<file path="src/rtl/klotski_sequencer_pkg.sv">
// Shared types and the fixed solve plan for the klotski sequencer.
// Plan entry n places tile n+1 at row n/4, col n%4.
package klotski_sequencer_pkg;

  typedef logic [3:0][3:0][3:0] board_t;
  typedef logic [3:0][3:0]      mask_t;
  typedef logic [1:0]           pos_t;

  typedef struct packed {
    logic [3:0] number;
    pos_t       row;
    pos_t       col;
  } plan_entry_t;

  typedef enum logic [2:0] {
    S_IDLE,
    S_LOAD,
    S_CHECK,
    S_ISSUE,
    S_WAIT,
    S_COMMIT,
    S_DONE,
    S_ERROR
  } state_t;

  localparam int unsigned PLAN_LEN = 15;

  localparam plan_entry_t PLAN [PLAN_LEN] = '{
    '{4'h1, 2'd0, 2'd0}, '{4'h2, 2'd0, 2'd1}, '{4'h3, 2'd0, 2'd2}, '{4'h4, 2'd0, 2'd3},
    '{4'h5, 2'd1, 2'd0}, '{4'h6, 2'd1, 2'd1}, '{4'h7, 2'd1, 2'd2}, '{4'h8, 2'd1, 2'd3},
    '{4'h9, 2'd2, 2'd0}, '{4'hA, 2'd2, 2'd1}, '{4'hB, 2'd2, 2'd2}, '{4'hC, 2'd2, 2'd3},
    '{4'hD, 2'd3, 2'd0}, '{4'hE, 2'd3, 2'd1}, '{4'hF, 2'd3, 2'd2}
  };

  // Steps beyond the plan read as an all-zero entry instead of indexing out of range.
  function automatic plan_entry_t plan_at(input logic [3:0] s);
    plan_entry_t e;
    e = '0;
    if (s < 4'(PLAN_LEN)) e = PLAN[s];
    return e;
  endfunction

endpackage

</file>
<file path="src/rtl/klotski_sequencer.sv">
// Walks the fixed solve plan, asking MoveNum to place each tile that is not
// already in position, and reports done or error after checking each placement.
module klotski_sequencer
  import klotski_sequencer_pkg::*;
#(
  parameter int unsigned NUM_STEPS    = 15,
  parameter int unsigned STEP_TIMEOUT = 4096
) (
  input  logic            i_clk,
  input  logic            i_rst_n,
  input  logic            i_start,
  input  board_t          i_klotski,
  output logic            o_mv_start,
  output board_t          o_mv_klotski,
  output mask_t           o_mv_mask,
  output logic [1:0][1:0] o_mv_target,
  output logic [3:0]      o_mv_number,
  input  board_t          i_mv_klotski,
  input  mask_t           i_mv_mask,
  input  logic            i_mv_finished,
  output board_t          o_klotski,
  output logic [3:0]      o_step,
  output logic            o_busy,
  output logic            o_done,
  output logic            o_error
);

  localparam int unsigned TW = (STEP_TIMEOUT > 2) ? $clog2(STEP_TIMEOUT) : 1;

  state_t          state;
  board_t          board;
  mask_t           mask;
  logic [3:0]      step;
  logic [TW-1:0]   tcnt;
  logic [TW-1:0]   tcnt_next;
  logic            mv_start;
  logic [1:0][1:0] mv_target;
  logic [3:0]      mv_number;
  logic            done;
  logic            error;
  plan_entry_t     cur;

  always_comb begin
    cur       = plan_at(step);
    tcnt_next = tcnt + 1'b1;
  end

  always_ff @(posedge i_clk) begin
    if (!i_rst_n) begin
      state     <= S_IDLE;
      board     <= '0;
      mask      <= '0;
      step      <= '0;
      tcnt      <= '0;
      mv_start  <= 1'b0;
      mv_target <= '0;
      mv_number <= '0;
      done      <= 1'b0;
      error     <= 1'b0;
    end else begin
      mv_start <= 1'b0;
      done     <= 1'b0;
      error    <= 1'b0;
      case (state)
        S_IDLE: begin
          if (i_start) state <= S_LOAD;
        end
        S_LOAD: begin
          board <= i_klotski;
          mask  <= '0;
          step  <= '0;
          state <= S_CHECK;
        end
        S_CHECK: begin
          if (board[cur.row][cur.col] == cur.number) begin
            state <= S_COMMIT;
          end else begin
            // Operands are registered here so they stay frozen through WAIT.
            mv_start  <= 1'b1;
            mv_target <= {cur.row, cur.col};
            mv_number <= cur.number;
            state     <= S_ISSUE;
          end
        end
        S_ISSUE: begin
          tcnt  <= '0;
          state <= S_WAIT;
        end
        S_WAIT: begin
          tcnt <= tcnt_next;
          // Comparing the incremented count lands ERROR exactly STEP_TIMEOUT
          // cycles after the start pulse; a finish in that cycle still wins.
          if (i_mv_finished) begin
            board <= i_mv_klotski;
            mask  <= i_mv_mask;
            state <= S_COMMIT;
          end else if (tcnt_next == TW'(STEP_TIMEOUT - 1)) begin
            error <= 1'b1;
            state <= S_ERROR;
          end
        end
        S_COMMIT: begin
          if (board[cur.row][cur.col] != cur.number) begin
            error <= 1'b1;
            state <= S_ERROR;
          end else begin
            mask[cur.row][cur.col] <= 1'b1;
            if (step == 4'(NUM_STEPS - 1)) begin
              done  <= 1'b1;
              state <= S_DONE;
            end else begin
              step  <= step + 1'b1;
              state <= S_CHECK;
            end
          end
        end
        S_DONE:  state <= S_IDLE;
        S_ERROR: state <= S_IDLE;
        default: state <= S_IDLE;
      endcase
    end
  end

  assign o_mv_start   = mv_start;
  assign o_mv_klotski = board;
  assign o_mv_mask    = mask;
  assign o_mv_target  = mv_target;
  assign o_mv_number  = mv_number;
  assign o_klotski    = board;
  assign o_step       = step;
  assign o_busy       = (state != S_IDLE);
  assign o_done       = done;
  assign o_error      = error;

endmodule

</file>
<file path="config.mk">
export PLATFORM = asap7
export DESIGN_NAME = klotski_sequencer
export DESIGN_NICKNAME = d
export VERILOG_FILES = /design/src/rtl/klotski_sequencer_pkg.sv /design/src/rtl/klotski_sequencer.sv
export SDC_FILE = /design/constraint.sdc
export NUM_CORES = 1
export LEC_CHECK = 0
export ABC_AREA = 1
export ABC_CLOCK_PERIOD_IN_PS = 310
export BUFFER_PORTS_ARGS = -buffer_cell BUFx2_ASAP7_75t_R
export CAP_MARGIN = 10
export CORE_MARGIN = 1.5
export CORE_UTILIZATION = 30
export CORNER = BC
export CTS_BUF_LIST = BUFx4_ASAP7_75t_R BUFx8_ASAP7_75t_R BUFx16f_ASAP7_75t_R
export DETAILED_ROUTE_END_ITERATION = 10
export GPL_ROUTABILITY_DRIVEN = 1
export PLACE_DENSITY_LB_ADDON = 0.15
export SLEW_MARGIN = 20
export SYNTH_ARGS = -nofsm -noshare
export SYNTH_HDL_FRONTEND = slang
export SYNTH_SLANG_ARGS = --single-unit
</file>
<file path="constraint.sdc">
# times in ps, capacitances in fF
create_clock -name i_clk -period 310 [get_ports i_clk]
set_input_delay 62 -clock i_clk [delete_from_list [all_inputs] [get_ports i_clk]]
set_output_delay 62 -clock i_clk [all_outputs]
set_load 10 [all_outputs]
</file>
==> Yosys cells after proc, flatten, opt, wreduce, memory -nomap -nowiden <==
Memories as Yosys holds them, arrays and structs flattened.
Cells that the tools add are included.
Widths: inputs -> output; s select.
{ "totals": {"output_inout_bits": 160, "romBits": 128, "in_bits": 148, "mem_count": 1, "wordCells": 108, "ff_bits": 110} }
{ "classes": {"order_cmp": 6, "n_reduce_logical": 16, "n_eq_ne": 16, "n_bitwise": 5, "addsub": 2, "mux": 33} }
{ "mem_list": {"columns": ["name", "depth", "width", "rd", "rd_clocked_by_memory_dff", "wr", "line", "rtl"], "rows": [
  ["(name not given)", 16, 8, 1, 0, 0, "klotski_sequencer_pkg.sv:39", "if (s < 4'(PLAN_LEN)) e = PLAN[s];"]
]} }
{ "ops": {"columns": ["operator", "n"], "rows": [
  ["$pmux 64 s2", 1],
  ["$mux 64", 1],
  ["$mux 16", 3],
  ["$pmux 16 s3", 1],
  ["$bmux 16 s2", 1],
  ["$mux 8", 3],
  ["$pmux 12 s2", 1],
  ["$pmux 3 s7", 1],
  ["$mux 3", 6],
  ["$mux 4", 4],
  ["$or 16x16->16", 1],
  ["$add 12x1->12 const B", 1],
  ["$eq 12x12->1 const B", 1],
  ["$eq 3x3->1 const B", 4],
  ["$bmux 4 s2", 1],
  ["$demux 4 s2", 1],
  ["$ne 2x2->1 const B", 4],
  ["$pmux 4 s2", 1],
  ["$reduce_and 2->1", 4],
  ["$eq 3x2->1 const B", 2],
  ["$lt 2x3->1 const B", 2],
  ["$mux 1", 6],
  ["$reduce_and 3->1", 2],
  ["$reduce_bool 2->1", 3],
  ["18 further kinds", 23]
]} }

==> Longest topological paths before layout <==
Gate-level depths: netlist (run 1).
{ "depth": {"depth_word": 14, "depth_mapped": 17, "mapped_depth_nobuf": 15} }

==> Worst setup path after synthesis (run 1) <==
OpenSTA, ideal clock, no wires.
{ "synth_path": {"path_kind": "register to register", "startpoint": "register step[3], in the netlist o_step[3]", "endpoint": "register step[3], in the netlist o_step[3]", "period_less_slack_ps": 300.7, "t_required_ps": 298.4, "arrival_time_ps": 289.0, "stages_incl_launch_ff": 17, "n_path_buf": 4, "setup_slack_ps": 9.3, "setup_ps": 11.6, "cell_sequence": "DFFHQNx1 > BUFx6f > INVx2 > NOR2x1 > BUFx3 > AOI21x1 > OAI21x1 > INVx1 > NOR2x1 > NOR2x1 > NOR3x1 > OAI21x1 > OAI21x1 > BUFx6f > BUFx12f > NAND3x1 > AOI21x1"} }
{ "synth_between": {"elab_chain_len": 12, "word_cells_on_any_way": 19, "cone_classes": "add/sub (1); order compare (1); eq/ne (4); mux (10); bitwise (1); reduce/logical (1); memory (1)"} }
{ "synth_lines": {"columns": ["item", "line", "rtl"], "rows": [
  ["from (decl)", "klotski_sequencer.sv:33", "logic [3:0] step;"],
  ["from (signal assigned)", "klotski_sequencer.sv:112", "step <= step + 1'b1;"],
  ["$not 4->5 (implied by the code)", "klotski_sequencer_pkg.sv:39", null],
  ["$mem_v2 16x8", null, null],
  ["$mux 8 (implied by the code) (2 in a row)", "klotski_sequencer_pkg.sv:39", null],
  ["$mux 8", "klotski_sequencer_pkg.sv:39", null],
  ["$bmux 16 s2", "klotski_sequencer.sv:103", "if (board[cur.row][cur.col] != cur.number) begin"],
  ["$mux 16 (implied by the code)", "klotski_sequencer.sv:103", null],
  ["$bmux 4 s2", "klotski_sequencer.sv:103", null],
  ["$mux 4 (implied by the code)", "klotski_sequencer.sv:103", null],
  ["$ne 4x4->1", "klotski_sequencer.sv:103", null],
  ["$ne 2x2->1 (no source line)", null, null],
  ["$reduce_and 3->1 (no source line)", null, null]
]} }
Parallel ways exist; a longest one is shown, timed or not. The select of a mux whose other input is x is not followed.
A chain may end at the register's enable or synchronous reset.

==> Worst setup path after layout (run 1) <==
{ "layout_path": {"startpoint": "register step[2], in the netlist o_step[2]", "endpoint": "register mask (netlist bit o_mv_mask[11])"} }
{ "layout_between": {"elab_chain_len": 14, "word_cells_on_any_way": 26, "cone_classes": "order compare (5); eq/ne (2); mux (13); bitwise (2); reduce/logical (3); memory (1)"} }
{ "layout_lines": {"columns": ["item", "line", "rtl"], "rows": [
  ["$not 4->5 (implied by the code)", "klotski_sequencer_pkg.sv:39", null],
  ["$mem_v2 16x8", null, null],
  ["$mux 8 (implied by the code) (2 in a row)", "klotski_sequencer_pkg.sv:39", null],
  ["$mux 8 *", "klotski_sequencer_pkg.sv:39", null],
  ["$lt 2x3->1 (implied by the code) or $ge 2x1->1 (tied branches)", "klotski_sequencer.sv:107", "mask[cur.row][cur.col] <= 1'b1;"],
  ["$logic_and 1x1->1 (implied by the code)", "klotski_sequencer.sv:107", null],
  ["$mux 1 (implied by the code)", "klotski_sequencer.sv:107", null],
  ["$demux 1 s2", "klotski_sequencer.sv:107", null],
  ["$mux 4 (implied by the code)", "klotski_sequencer.sv:107", null],
  ["$demux 4 s2", "klotski_sequencer.sv:107", null],
  ["$or 16x16->16 (no source line)", null, null],
  ["$mux 16", "klotski_sequencer.sv:103", null],
  ["$pmux 16 s3", "klotski_sequencer.sv:64", "case (state)"],
  ["to (signal assigned)", "klotski_sequencer.sv:95", "mask <= i_mv_mask;"],
  ["to (decl)", "klotski_sequencer.sv:32", "mask_t mask;"]
]} }
Every way passes the cells marked *; elsewhere a longest branch is shown, timed or not. The select of a mux whose other input is x is not followed.

==> run metrics, run 1 <==
Clock transition at path regs 32 ps; TritonCTS buffer count 9; Die Ht 22.8 um; Mean Syn Cell Area 0.111 um^2; nets 1438; Hold Vio Cnt, Final 0; number of remaining DRC errors 0; Hold Path Class primary input to register; max_cap viols 0; Post-Syn Area about 120 um^2; f_max 3330 MHz; Starting Density a little under a third; placed cells 1418; vias in the first global route between 9k and 10k; Arr. time, crit path 339 ps; most frequent cells in the layout BUFx2, INVx1, OA21x2; Pwr Density roughly 28000 nW/um^2; minimum clock period 300 ps; Yosys reg bits 110; Worst slew margin between 30% and 40%; Routed Antenna Nets 0; startpoint types register; final setup TNS 0 ps; Clock Tree Buf Depth 2; die area 518 um^2; Total GRT Usage 8.44%; CTS tree built; layout cell share with drive strength beyond 1 48.4%; post-synthesis sequential area ratio 27.4%; Pins Over Slew Limit 0; Clock Latency Late Sink 55 ps; most common cell after layout, fill and taps aside BUFx2; Worst-Margin Slew 221 ps; Pre-Repair DR Iteration Count 2; fin crit share 96.8%; clk sinks 110; synthesis-to-layout area growth 20.5%; Detailed Route Iter0 Violations between 150 and 200; first-pass GRT wire length 5420 um; via count 9663; RSZ-0062 raised after global routing false; CORE AREA roughly 380 um^2; Synth async-reset ratio 0%; ANT cells 0; Max FO, Critical Path 12; final wirelength 3700 um; Post-DP Area between 100 and 150 um^2; Ys Warns 1; Congestion Overflow GR 0; Leakage 96.4 nW; Post-DP HPWL between 2000 and 3000 um; crit end category register; Final setup viols 0; clk root buf BUFx4; Critical Path RT between 300 and 400 ps; routed wire length per instance ~2.6 um; prevailing post-synth register cell DFFHQNx1; final clock skew 7.09 ps; DR vias/cell 6.72; Post-Layout Cell Count approximately 1.4k; Distinct cells, synth 33; Max IR drop VDD 0.00824 V; Ports approximately 310; crit path kind register to register; Buffers on Ports 307; post-synthesis instance total between 1k and 1.5k; syn_nets 1201; Placer Congestion 0.567; DIE WIDTH ~23 um; outcome finished, final reports clean; H-tree levels 3; Std-Cell Rows 72; largest net degree at the start of global routing 85; Design Area, Final about 140 um^2
-- path summary, 6_finish.rpt --
| check | start | end | slack (ps) | cells after the start |
|---|---|---|---|---|
| worst max-delay path | o_step[2] | o_mv_mask[11] | 10 | 13 |
| worst min-delay path | i_mv_klotski[51] | o_klotski[51] | 32 | 3 |
| worst max register to register | o_step[2] | o_mv_mask[11] | 10 | 13 |
| worst min register to register | o_mv_mask[8] | o_mv_mask[8] | 47 | 3 |
-- registers in the layout (all words and copies together) (netlist names) --
signal and count:
tcnt 12, o_mv_number 4, o_error 1, o_klotski 64, o_mv_target 4, o_mv_start 1
o_step 4, o_done 1, state 3, o_mv_mask 16
-- layout make-up --
type                       count  area (um^2)
clock buffer                  12         1.52
clock inverter                 4        0.816
fill                        2019          242
inverter                     145         6.55
multi-input combinational    666         68.3
sequential                   110         32.1
tap                          144         4.20
timing repair buffer         358         27.6
-- stage by stage --
stage               worst slack [ps]  utilization [%]  power, W  hold slack [ps]
detailed placement              7.65             36.1   0.00369             46.5
global route                   0.102             36.8   0.00411             29.7
global placement                10.0             36.1   0.00369             45.8
finish                          9.99             36.8   0.00398             32.0
floorplan                       9.32                -   0.00328             47.1
CTS                             4.72             36.7   0.00401             31.9
-- where the power goes --
part	internal, W	switching [W]
clock	0.000132	0.000201
sequential	0.000840	0.000107
combinational	0.000829	0.00187
total	0.00180	0.00218
-- cell usage after synthesis, types with 10 or more instances --
cell	instances	area share (%)
AND3x1	13	0.97
AND2x2	87	6.5
DFFHQNx1	110	27
OA21x2	133	12
BUFx2	114	7.1
NAND2x1	60	4.5
NAND3x1	27	3.7
AO21x1	89	6.6
NOR2x1	72	5.4
BUFx3	10	0.75
OAI21x1	66	6.6
AOI21x1	62	6.2
INVx1	138	5.2
AO32x1	19	1.9
-- timing repair --
action / 4_1_cts / 5_1_grt
hold endpoints to repair: 0 / 0
setup buffers: 0 / 5
resized for setup: 0 / 8
hold buffers: 0 / 0
setup endpoints to repair: 0 / 27
-- logic make-up (layout without fill, tap and decap cells) --
kind of cell	after synthesis	in the layout	share of synthesized area, %
AOI/OAI and AO/OA	388	388	35.2
buffers and inverters	277	519	14.4
and+or+nand+nor	274	274	22.5
DFF	110	110	27.4
xor gates and xnor gates	4	4	0.548
-- per-layer routing --
metal / track usage [%] / share of wire (%) / wire, um
M5: 2.42 / 5.3 / 195
M3: 16.0 / 45 / 1650
M2: 19.5 / 42 / 1550
M6: 0 / 0 / 0
M7: 0 / 0 / 0
M4: 3.38 / 8.2 / 303
-- worst max-delay path: stages (launching register included) --
cell and delay, ps:
DFFHQNx2 56, BUFx6f 21, NOR3x1 35, BUFx3 23, OAI21x1 8, OAI21x1 13
OR2x2 18, NAND2x1 12, NAND3x1 16, AOI21x1 12, AOI21x1 17, BUFx3 26
OAI21x1 11, AOI21x1 10
No activity file was read; power rests on OpenSTA's default activity.
==> run 2, diff against run 1 <==
--- a/config.mk
+++ b/config.mk
@@ -5,10 +5,11 @@
 export SDC_FILE = /design/constraint.sdc
 export NUM_CORES = 1
 export LEC_CHECK = 0
-export ABC_AREA = 1
 export ABC_CLOCK_PERIOD_IN_PS = 310
 export BUFFER_PORTS_ARGS = -buffer_cell BUFx2_ASAP7_75t_R
 export CAP_MARGIN = 10
+export CELL_PAD_IN_SITES_DETAIL_PLACEMENT = 0
+export CELL_PAD_IN_SITES_GLOBAL_PLACEMENT = 1
 export CORE_MARGIN = 1.5
 export CORE_UTILIZATION = 30
 export CORNER = BC
==> run metrics, run 2 <==
outcome finished, final reports clean (unchanged); count leader, synth AO21x1 (was INVx1); Pre-Repair DR Iteration Count 3 (was 2); Hold Vio Cnt, Final 0 (unchanged); routing usage on M2 20.1% (was 19.5%); Worst-Margin Slew 145 ps (was 221 ps); Pins Over Slew Limit 0 (unchanged); Reg-to-Reg Start o_step[3] (was o_step[2]); Fin Hold WS 35.0 ps (was 32.0 ps); clk sinks 110 (unchanged); WL M4 297 um (was 303 um); Post-DP HPWL 2930 um (was 2970 um); DIE WIDTH 22.3 um (was 22.8 um); routed wire length per instance 2.84 um (was 2.57 um); number of cells on the worst reg-to-reg path 10 (was 13); final clock skew 5.29 ps (was 7.09 ps); Detailed Route Iter0 Violations 229 (was 178); startpoint types register (unchanged); CP Depth 10 (was 13); Buffers on Ports 307 (unchanged); WP buf/inv 2 (was 3); number of remaining DRC errors 0 (unchanged); prevailing post-synth register cell DFFHQNx1 (unchanged); Post-DP Area 133 um^2 (was 138 um^2); DR vias/cell 7.30 (was 6.72); critical path's slowest cell DFFHQNx2 (unchanged); Critical R2R Capture o_step[3] (was o_mv_mask[11]); fin crit share 97.3% (was 96.8%); Critical Path RT 355 ps (was 349 ps); Crit path largest cell delay 58 ps (was 56 ps); HP Start i_mv_mask[15] (was i_mv_klotski[51]); most common cell after layout, fill and taps aside BUFx2 (unchanged); RSZ-0062 raised after global routing false (unchanged); Clock transition at path regs 24 ps (was 32 ps); Die Ht 22.3 um (was 22.8 um); Ports 308 (unchanged); CP Cell Sequence BUFx6f -> AO21x1 -> AOI21x1 -> OR4x1 -> OA211x2 -> OR5x1 -> BUFx3 -> AND2x2 -> OAI22x1 -> OA31x2 (was BUFx6f -> NOR3x1 -> BUFx3 -> OAI21x1 -> OAI21x1 -> OR2x2 -> NAND2x1 -> NAND3x1 -> AOI21x1 -> AOI21x1 -> BUFx3 -> OAI21x1 -> AOI21x1); Mean Syn Cell Area 0.115 um^2 (was 0.111 um^2); Congestion Overflow GR 0 (unchanged); vias in the first global route 9202 (was 9104); syn_nets 1117 (was 1201); # fillers 1903 (was 2019); Max IR drop VDD 0.00947 V (was 0.00824 V); global routing's busiest layer M2 (unchanged); minimum clock period 302 ps (was 300 ps); first-pass GRT wire length 5570 um (was 5420 um); max reg flops 64 (unchanged); most frequent cells in the layout BUFx2, AO21x1, INVx1 (was BUFx2, INVx1, OA21x2); CORE AREA 370 um^2 (was 383 um^2); hold path cells 3 (unchanged); max_cap viols 0 (unchanged); M4 Use GR 3.06% (was 3.38%); top cell family by delay on the critical path simple AND/OR/NAND/NOR gates (unchanged); Clock Tree Buf Depth 2 (unchanged); M3 wire length 1760 um (was 1650 um); Routed Antenna Nets 0 (unchanged); Total GRT Usage 8.91% (was 8.44%); Pwr Density 34400 nW/um^2 (was 28200 nW/um^2); M3 Usage GRT 17.2% (was 16.0%); layout cell share with drive strength beyond 1 52.5% (was 48.4%); Design Area, Final 134 um^2 (was 141 um^2); ANT cells 0 (unchanged); final wirelength 3800 um (was 3700 um); Arr. time, crit path 347 ps (was 339 ps); Placer Congestion 0.564 (was 0.567); via count 9772 (was 9663); synthesis-to-layout area growth 20.0% (was 20.5%); largest cells by area after synthesis DFFHQNx1, AO21x1, BUFx2 (was DFFHQNx1, OA21x2, BUFx2); die area 497 um^2 (was 518 um^2); post-synthesis sequential area ratio 28.7% (was 27.4%); clk root buf BUFx4 (unchanged); Clock Latency Late Sink 53 ps (was 55 ps); largest net degree at the start of global routing 89 (was 85); Hold Path Class primary input to register (unchanged); Synth async-reset ratio 0% (unchanged); R2R setup slack 8 ps (was 10 ps); CTS Hold Buffers Added 0 (unchanged); f_max 3310 MHz (was 3330 MHz); crit path kind register to register (unchanged); Final setup viols 0 (unchanged); Yosys reg bits 110 (unchanged); H-tree levels 3 (unchanged); Std-Cell Rows 71 (was 72); Leakage 87.6 nW (was 96.4 nW); final setup TNS 0 ps (unchanged); Ys Warns 1 (unchanged); area leader, netlist DFFHQNx1 (unchanged); hold endpoint o_mv_mask[15] (was o_klotski[51]); Starting Density 30.2% (was 30.6%); Synth top area share 28.7% (was 27.4%); nets 1340 (was 1438); Post-synth top cells AO21x1, BUFx2, INVx1 (was INVx1, OA21x2, BUFx2); crit end category register (unchanged); post-synthesis instance total 969 (was 1053); Worst slew margin 54.6% (was 30.9%); Post-Syn Area 112 um^2 (was 117 um^2); post-route M2 wirelength 1550 um (about the same); Max FO, Critical Path 11 (was 12); TritonCTS buffer count 9 (unchanged); Power Total 0.00462 W (was 0.00398 W); CTS tree built (unchanged); Distinct cells, synth 42 (was 33)
-- run 2: per-layer routing --
metal | up-vias | part of all wire (%)
M7 | - | 0
M6 | 0 | 0
M5 | 0 | 5.1
M4 | 186 | 7.8
M3 | 554 | 46
M2 | 5256 | 41
M1 | 3776 | -
-- run 2: final cells by class --
class / instances / area (um^2) / area share, %
sequential: 110 / 32.1 / 23.9
clock buffer: 11 / 1.20 / 0.891
multi-input combinational: 597 / 63.4 / 47.3
inverter: 115 / 5.09 / 3.79
clock inverter: 5 / 0.408 / 0.304
tap: 142 / 4.14 / 3.09
timing repair buffer: 359 / 27.8 / 20.7
-- run 2: timing repair --
item | 4_1_cts | 5_1_grt
endpoints found under the setup margin | 0 | 27
setup buffers | 0 | 0
gates resized for setup | 0 | 1
-- run 2: cell families after synthesis --
| family | share of synthesized area (%) |
|---|---|
| buf+inv | 14.7 |
| xor+xnor | 0.574 |
| simple gates | 18.1 |
| flops | 28.7 |
| compound gates | 38.0 |
-- run 2: worst max-delay path by stage --
stage,endpoint,startpoint,slack [ps]
after floorplan,state[2],o_step[1],13
after global placement,o_mv_number[0],o_step[3],3
after detailed placement,o_mv_number[0],o_step[3],0.5
after CTS,o_step[3],o_step[3],5
after global routing,o_step[3],o_step[3],1
final,o_step[3],o_step[3],8
-- run 2: power breakdown --
part / internal [W] / switching, W / total [W]
clock: 0.000102 / 0.000190 / 0.000292
combinational: 0.00113 / 0.00218 / 0.00331
sequential: 0.000892 / 0.000124 / 0.00102
total: 0.00212 / 0.00250 / 0.00462
-- run 2: metrics by stage --
stage,std cells,utilization (%),worst slack (ps)
floorplan,969,-,12.9
global placement,1323,35.9,2.64
global route,1339,36.3,1.46
finish,1339,36.3,8.33
CTS,1339,36.3,4.77
detailed placement,1323,35.9,0.478
-- run 2: tightest hold or removal path, cell delays in order --
cell,delay (ps)
BUFx2,10
AO32x1,14
AND2x2,13
==> run 3, diff against run 2 <==
--- a/config.mk
+++ b/config.mk
@@ -5,7 +5,7 @@
 export SDC_FILE = /design/constraint.sdc
 export NUM_CORES = 1
 export LEC_CHECK = 0
-export ABC_CLOCK_PERIOD_IN_PS = 310
+export ABC_CLOCK_PERIOD_IN_PS = 340
 export BUFFER_PORTS_ARGS = -buffer_cell BUFx2_ASAP7_75t_R
 export CAP_MARGIN = 10
 export CELL_PAD_IN_SITES_DETAIL_PLACEMENT = 0
@@ -14,9 +14,10 @@
 export CORE_UTILIZATION = 30
 export CORNER = BC
 export CTS_BUF_LIST = BUFx4_ASAP7_75t_R BUFx8_ASAP7_75t_R BUFx16f_ASAP7_75t_R
+export CTS_CLUSTER_DIAMETER = 20
 export DETAILED_ROUTE_END_ITERATION = 10
 export GPL_ROUTABILITY_DRIVEN = 1
-export PLACE_DENSITY_LB_ADDON = 0.15
+export PLACE_DENSITY = 0.68
 export SLEW_MARGIN = 20
 export SYNTH_ARGS = -nofsm -noshare
 export SYNTH_HDL_FRONTEND = slang
==> constraint.sdc (replaced) <==
# times in ps, capacitances in fF
create_clock -name i_clk -period 340 [get_ports i_clk]
set_input_delay 68 -clock i_clk [delete_from_list [all_inputs] [get_ports i_clk]]
set_output_delay 68 -clock i_clk [all_outputs]
set_load 10 [all_outputs]
==> run metrics, run 3 (same netlist as run 2, synthesis figures left out) <==
H-tree levels 3 (unchanged); Total GRT Usage 8.45% (was 8.91%); Placer Congestion 0.562 (was 0.564); clk sinks 110 (unchanged); TritonCTS buffer count 9 (unchanged); clk root buf BUFx4 (unchanged); via count 9714 (was 9772); Leakage 83.8 nW (was 87.6 nW); vias in the first global route 8715 (was 9202); number of remaining DRC errors 0 (unchanged); Max FO, Critical Path 37 (was 11); worst setup path startpoint o_step[2] (was o_step[3]); Pins Over Slew Limit 0 (unchanged); routed wire length per instance 2.78 um (was 2.84 um); most frequent cells in the layout BUFx2, AO21x1, INVx1 (unchanged); max reg flops 64 (unchanged); ANT cells 0 (unchanged); DIE WIDTH 22.3 um (unchanged); Post-DP HPWL 2780 um (was 2930 um); Clock Latency Late Sink 53 ps (about the same); R2R setup slack 7 ps (was 8 ps); critical path's slowest cell DFFHQNx1 (was DFFHQNx2); layout cell share with drive strength beyond 1 51.8% (was 52.5%); max_cap viols 0 (unchanged); crit path kind register to register (unchanged); Final setup viols 0 (unchanged); CP Cell Sequence BUFx6f -> INVx4 -> AOI21x1 -> OR4x1 -> OA211x2 -> OR5x1 -> NAND3x2 -> OAI21x1 -> BUFx3 -> OA221x2 (was BUFx6f -> AO21x1 -> AOI21x1 -> OR4x1 -> OA211x2 -> OR5x1 -> BUFx3 -> AND2x2 -> OAI22x1 -> OA31x2); Reg-to-Reg Start o_step[2] (was o_step[3]); DR vias/cell 7.40 (was 7.30); first-pass GRT wire length 5320 um (was 5570 um); Buffers on Ports 307 (unchanged); CTS tree built (unchanged); most common cell after layout, fill and taps aside BUFx2 (unchanged); die area 497 um^2 (unchanged); fin crit share 98.0% (was 97.3%); largest net degree at the start of global routing 89 (unchanged); Worst slew margin 48.9% (was 54.6%); final worst slack 6.93 ps (was 8.33 ps); Pwr Density 31700 nW/um^2 (was 34400 nW/um^2); minimum clock period 333 ps (was 302 ps); CORE AREA 370 um^2 (unchanged); Hold Path Class primary input to register (unchanged); Crit path largest cell delay 45 ps (was 58 ps); Routed Antenna Nets 0 (unchanged); Worst-Margin Slew 163 ps (was 145 ps); Ports 308 (unchanged); Detailed Route Iter0 Violations 175 (was 229); Critical R2R Capture o_mv_mask[10] (was o_step[3]); final clock skew 5.55 ps (was 5.29 ps); f_max 3000 MHz (was 3310 MHz); Pre-Repair DR Iteration Count 4 (was 3); Congestion Overflow GR 0 (unchanged); Max IR drop VDD 0.00875 V (was 0.00947 V); dpl ws 0.282 ps (was 0.478 ps); final setup TNS 0 ps (unchanged); Hold Vio Cnt, Final 0 (unchanged); Fin Hold WS 39.2 ps (was 35.0 ps); Die Ht 22.3 um (unchanged); final wirelength 3650 um (was 3800 um); Arr. time, crit path 386 ps (was 347 ps); RSZ-0062 raised after global routing false (unchanged); Std-Cell Rows 71 (unchanged); CP Capture Point o_mv_mask[10] (was o_step[3]); crit end category register (unchanged); number of cells on the worst reg-to-reg path 10 (unchanged); outcome finished, final reports clean (unchanged); Clock Tree Buf Depth 2 (unchanged); Critical Path RT 393 ps (was 355 ps); nets 1314 (was 1340); Starting Density 30.2% (unchanged); Clock transition at path regs 29 ps (was 24 ps); startpoint types register (unchanged); synthesis-to-layout area growth 18.3% (was 20.0%)
run 3: metrics by stage:
stage               cells  total power (W)  instance area [um^2]  utilization (%)
CTS                  1313          0.00421                   132             35.8
global placement     1297          0.00394                   130             35.1
detailed placement   1297          0.00395                   130             35.1
floorplan             969          0.00354                   112                -
finish               1313          0.00419                   132             35.8
global route         1313          0.00432                   132             35.8
run 3: cell type report:
type	count	area, um^2
clock buffers	9	0.919
clock inverters	7	1.43
fillers	1912	237
inverters	115	5.12
multi-input cells	597	63.5
flip-flops and latches	110	32.1
well taps	142	4.14
repair buffers	333	25.1
run 3: how the worst min path moves through the flow:
stage | startpoint | to | cells after the start
after floorplan | tcnt[6] | tcnt[6] | 2
after global placement | tcnt[6] | tcnt[6] | 2
after detailed placement | tcnt[6] | tcnt[6] | 2
after CTS | i_mv_mask[15] | o_mv_mask[15] | 3
after global routing | i_mv_mask[15] | o_mv_mask[15] | 3
final | i_mv_mask[15] | o_mv_mask[15] | 3
run 3: per-layer routing:
layer	up-vias	GRT usage, %	wire (um)	part of all wire [%]
M1	3724	-	-	-
M2	5166	19.4	1470	40
M3	632	15.5	1610	44
M4	190	3.44	350	9.6
M5	2	3.12	217	5.9
M6	0	0	0	0
M7	-	0	0	0
run 3: timing repair:
action	CTS	global route
resized for setup	0	6
setup buffers	0	0
hold endpoints to repair	0	0
setup endpoints to repair	0	20
hold buffers	0	0
run 3: worst max-delay path, delay by kind of cell, from the launching register on:
kind / cells / cell delay, ps
flip-flops: 1 / 45
AND/OR/NAND/NOR: 3 / 93
buffers and inverters: 3 / 80
AO/OA/AOI/OAI: 4 / 88
run 3: power breakdown:
part           switching, W  leakage [nW]  internal [W]
Sequential         0.000121          18.0      0.000814
Clock              0.000198          1.34     0.0000851
Combinational       0.00197          64.4       0.00101
Total               0.00229          83.8       0.00190
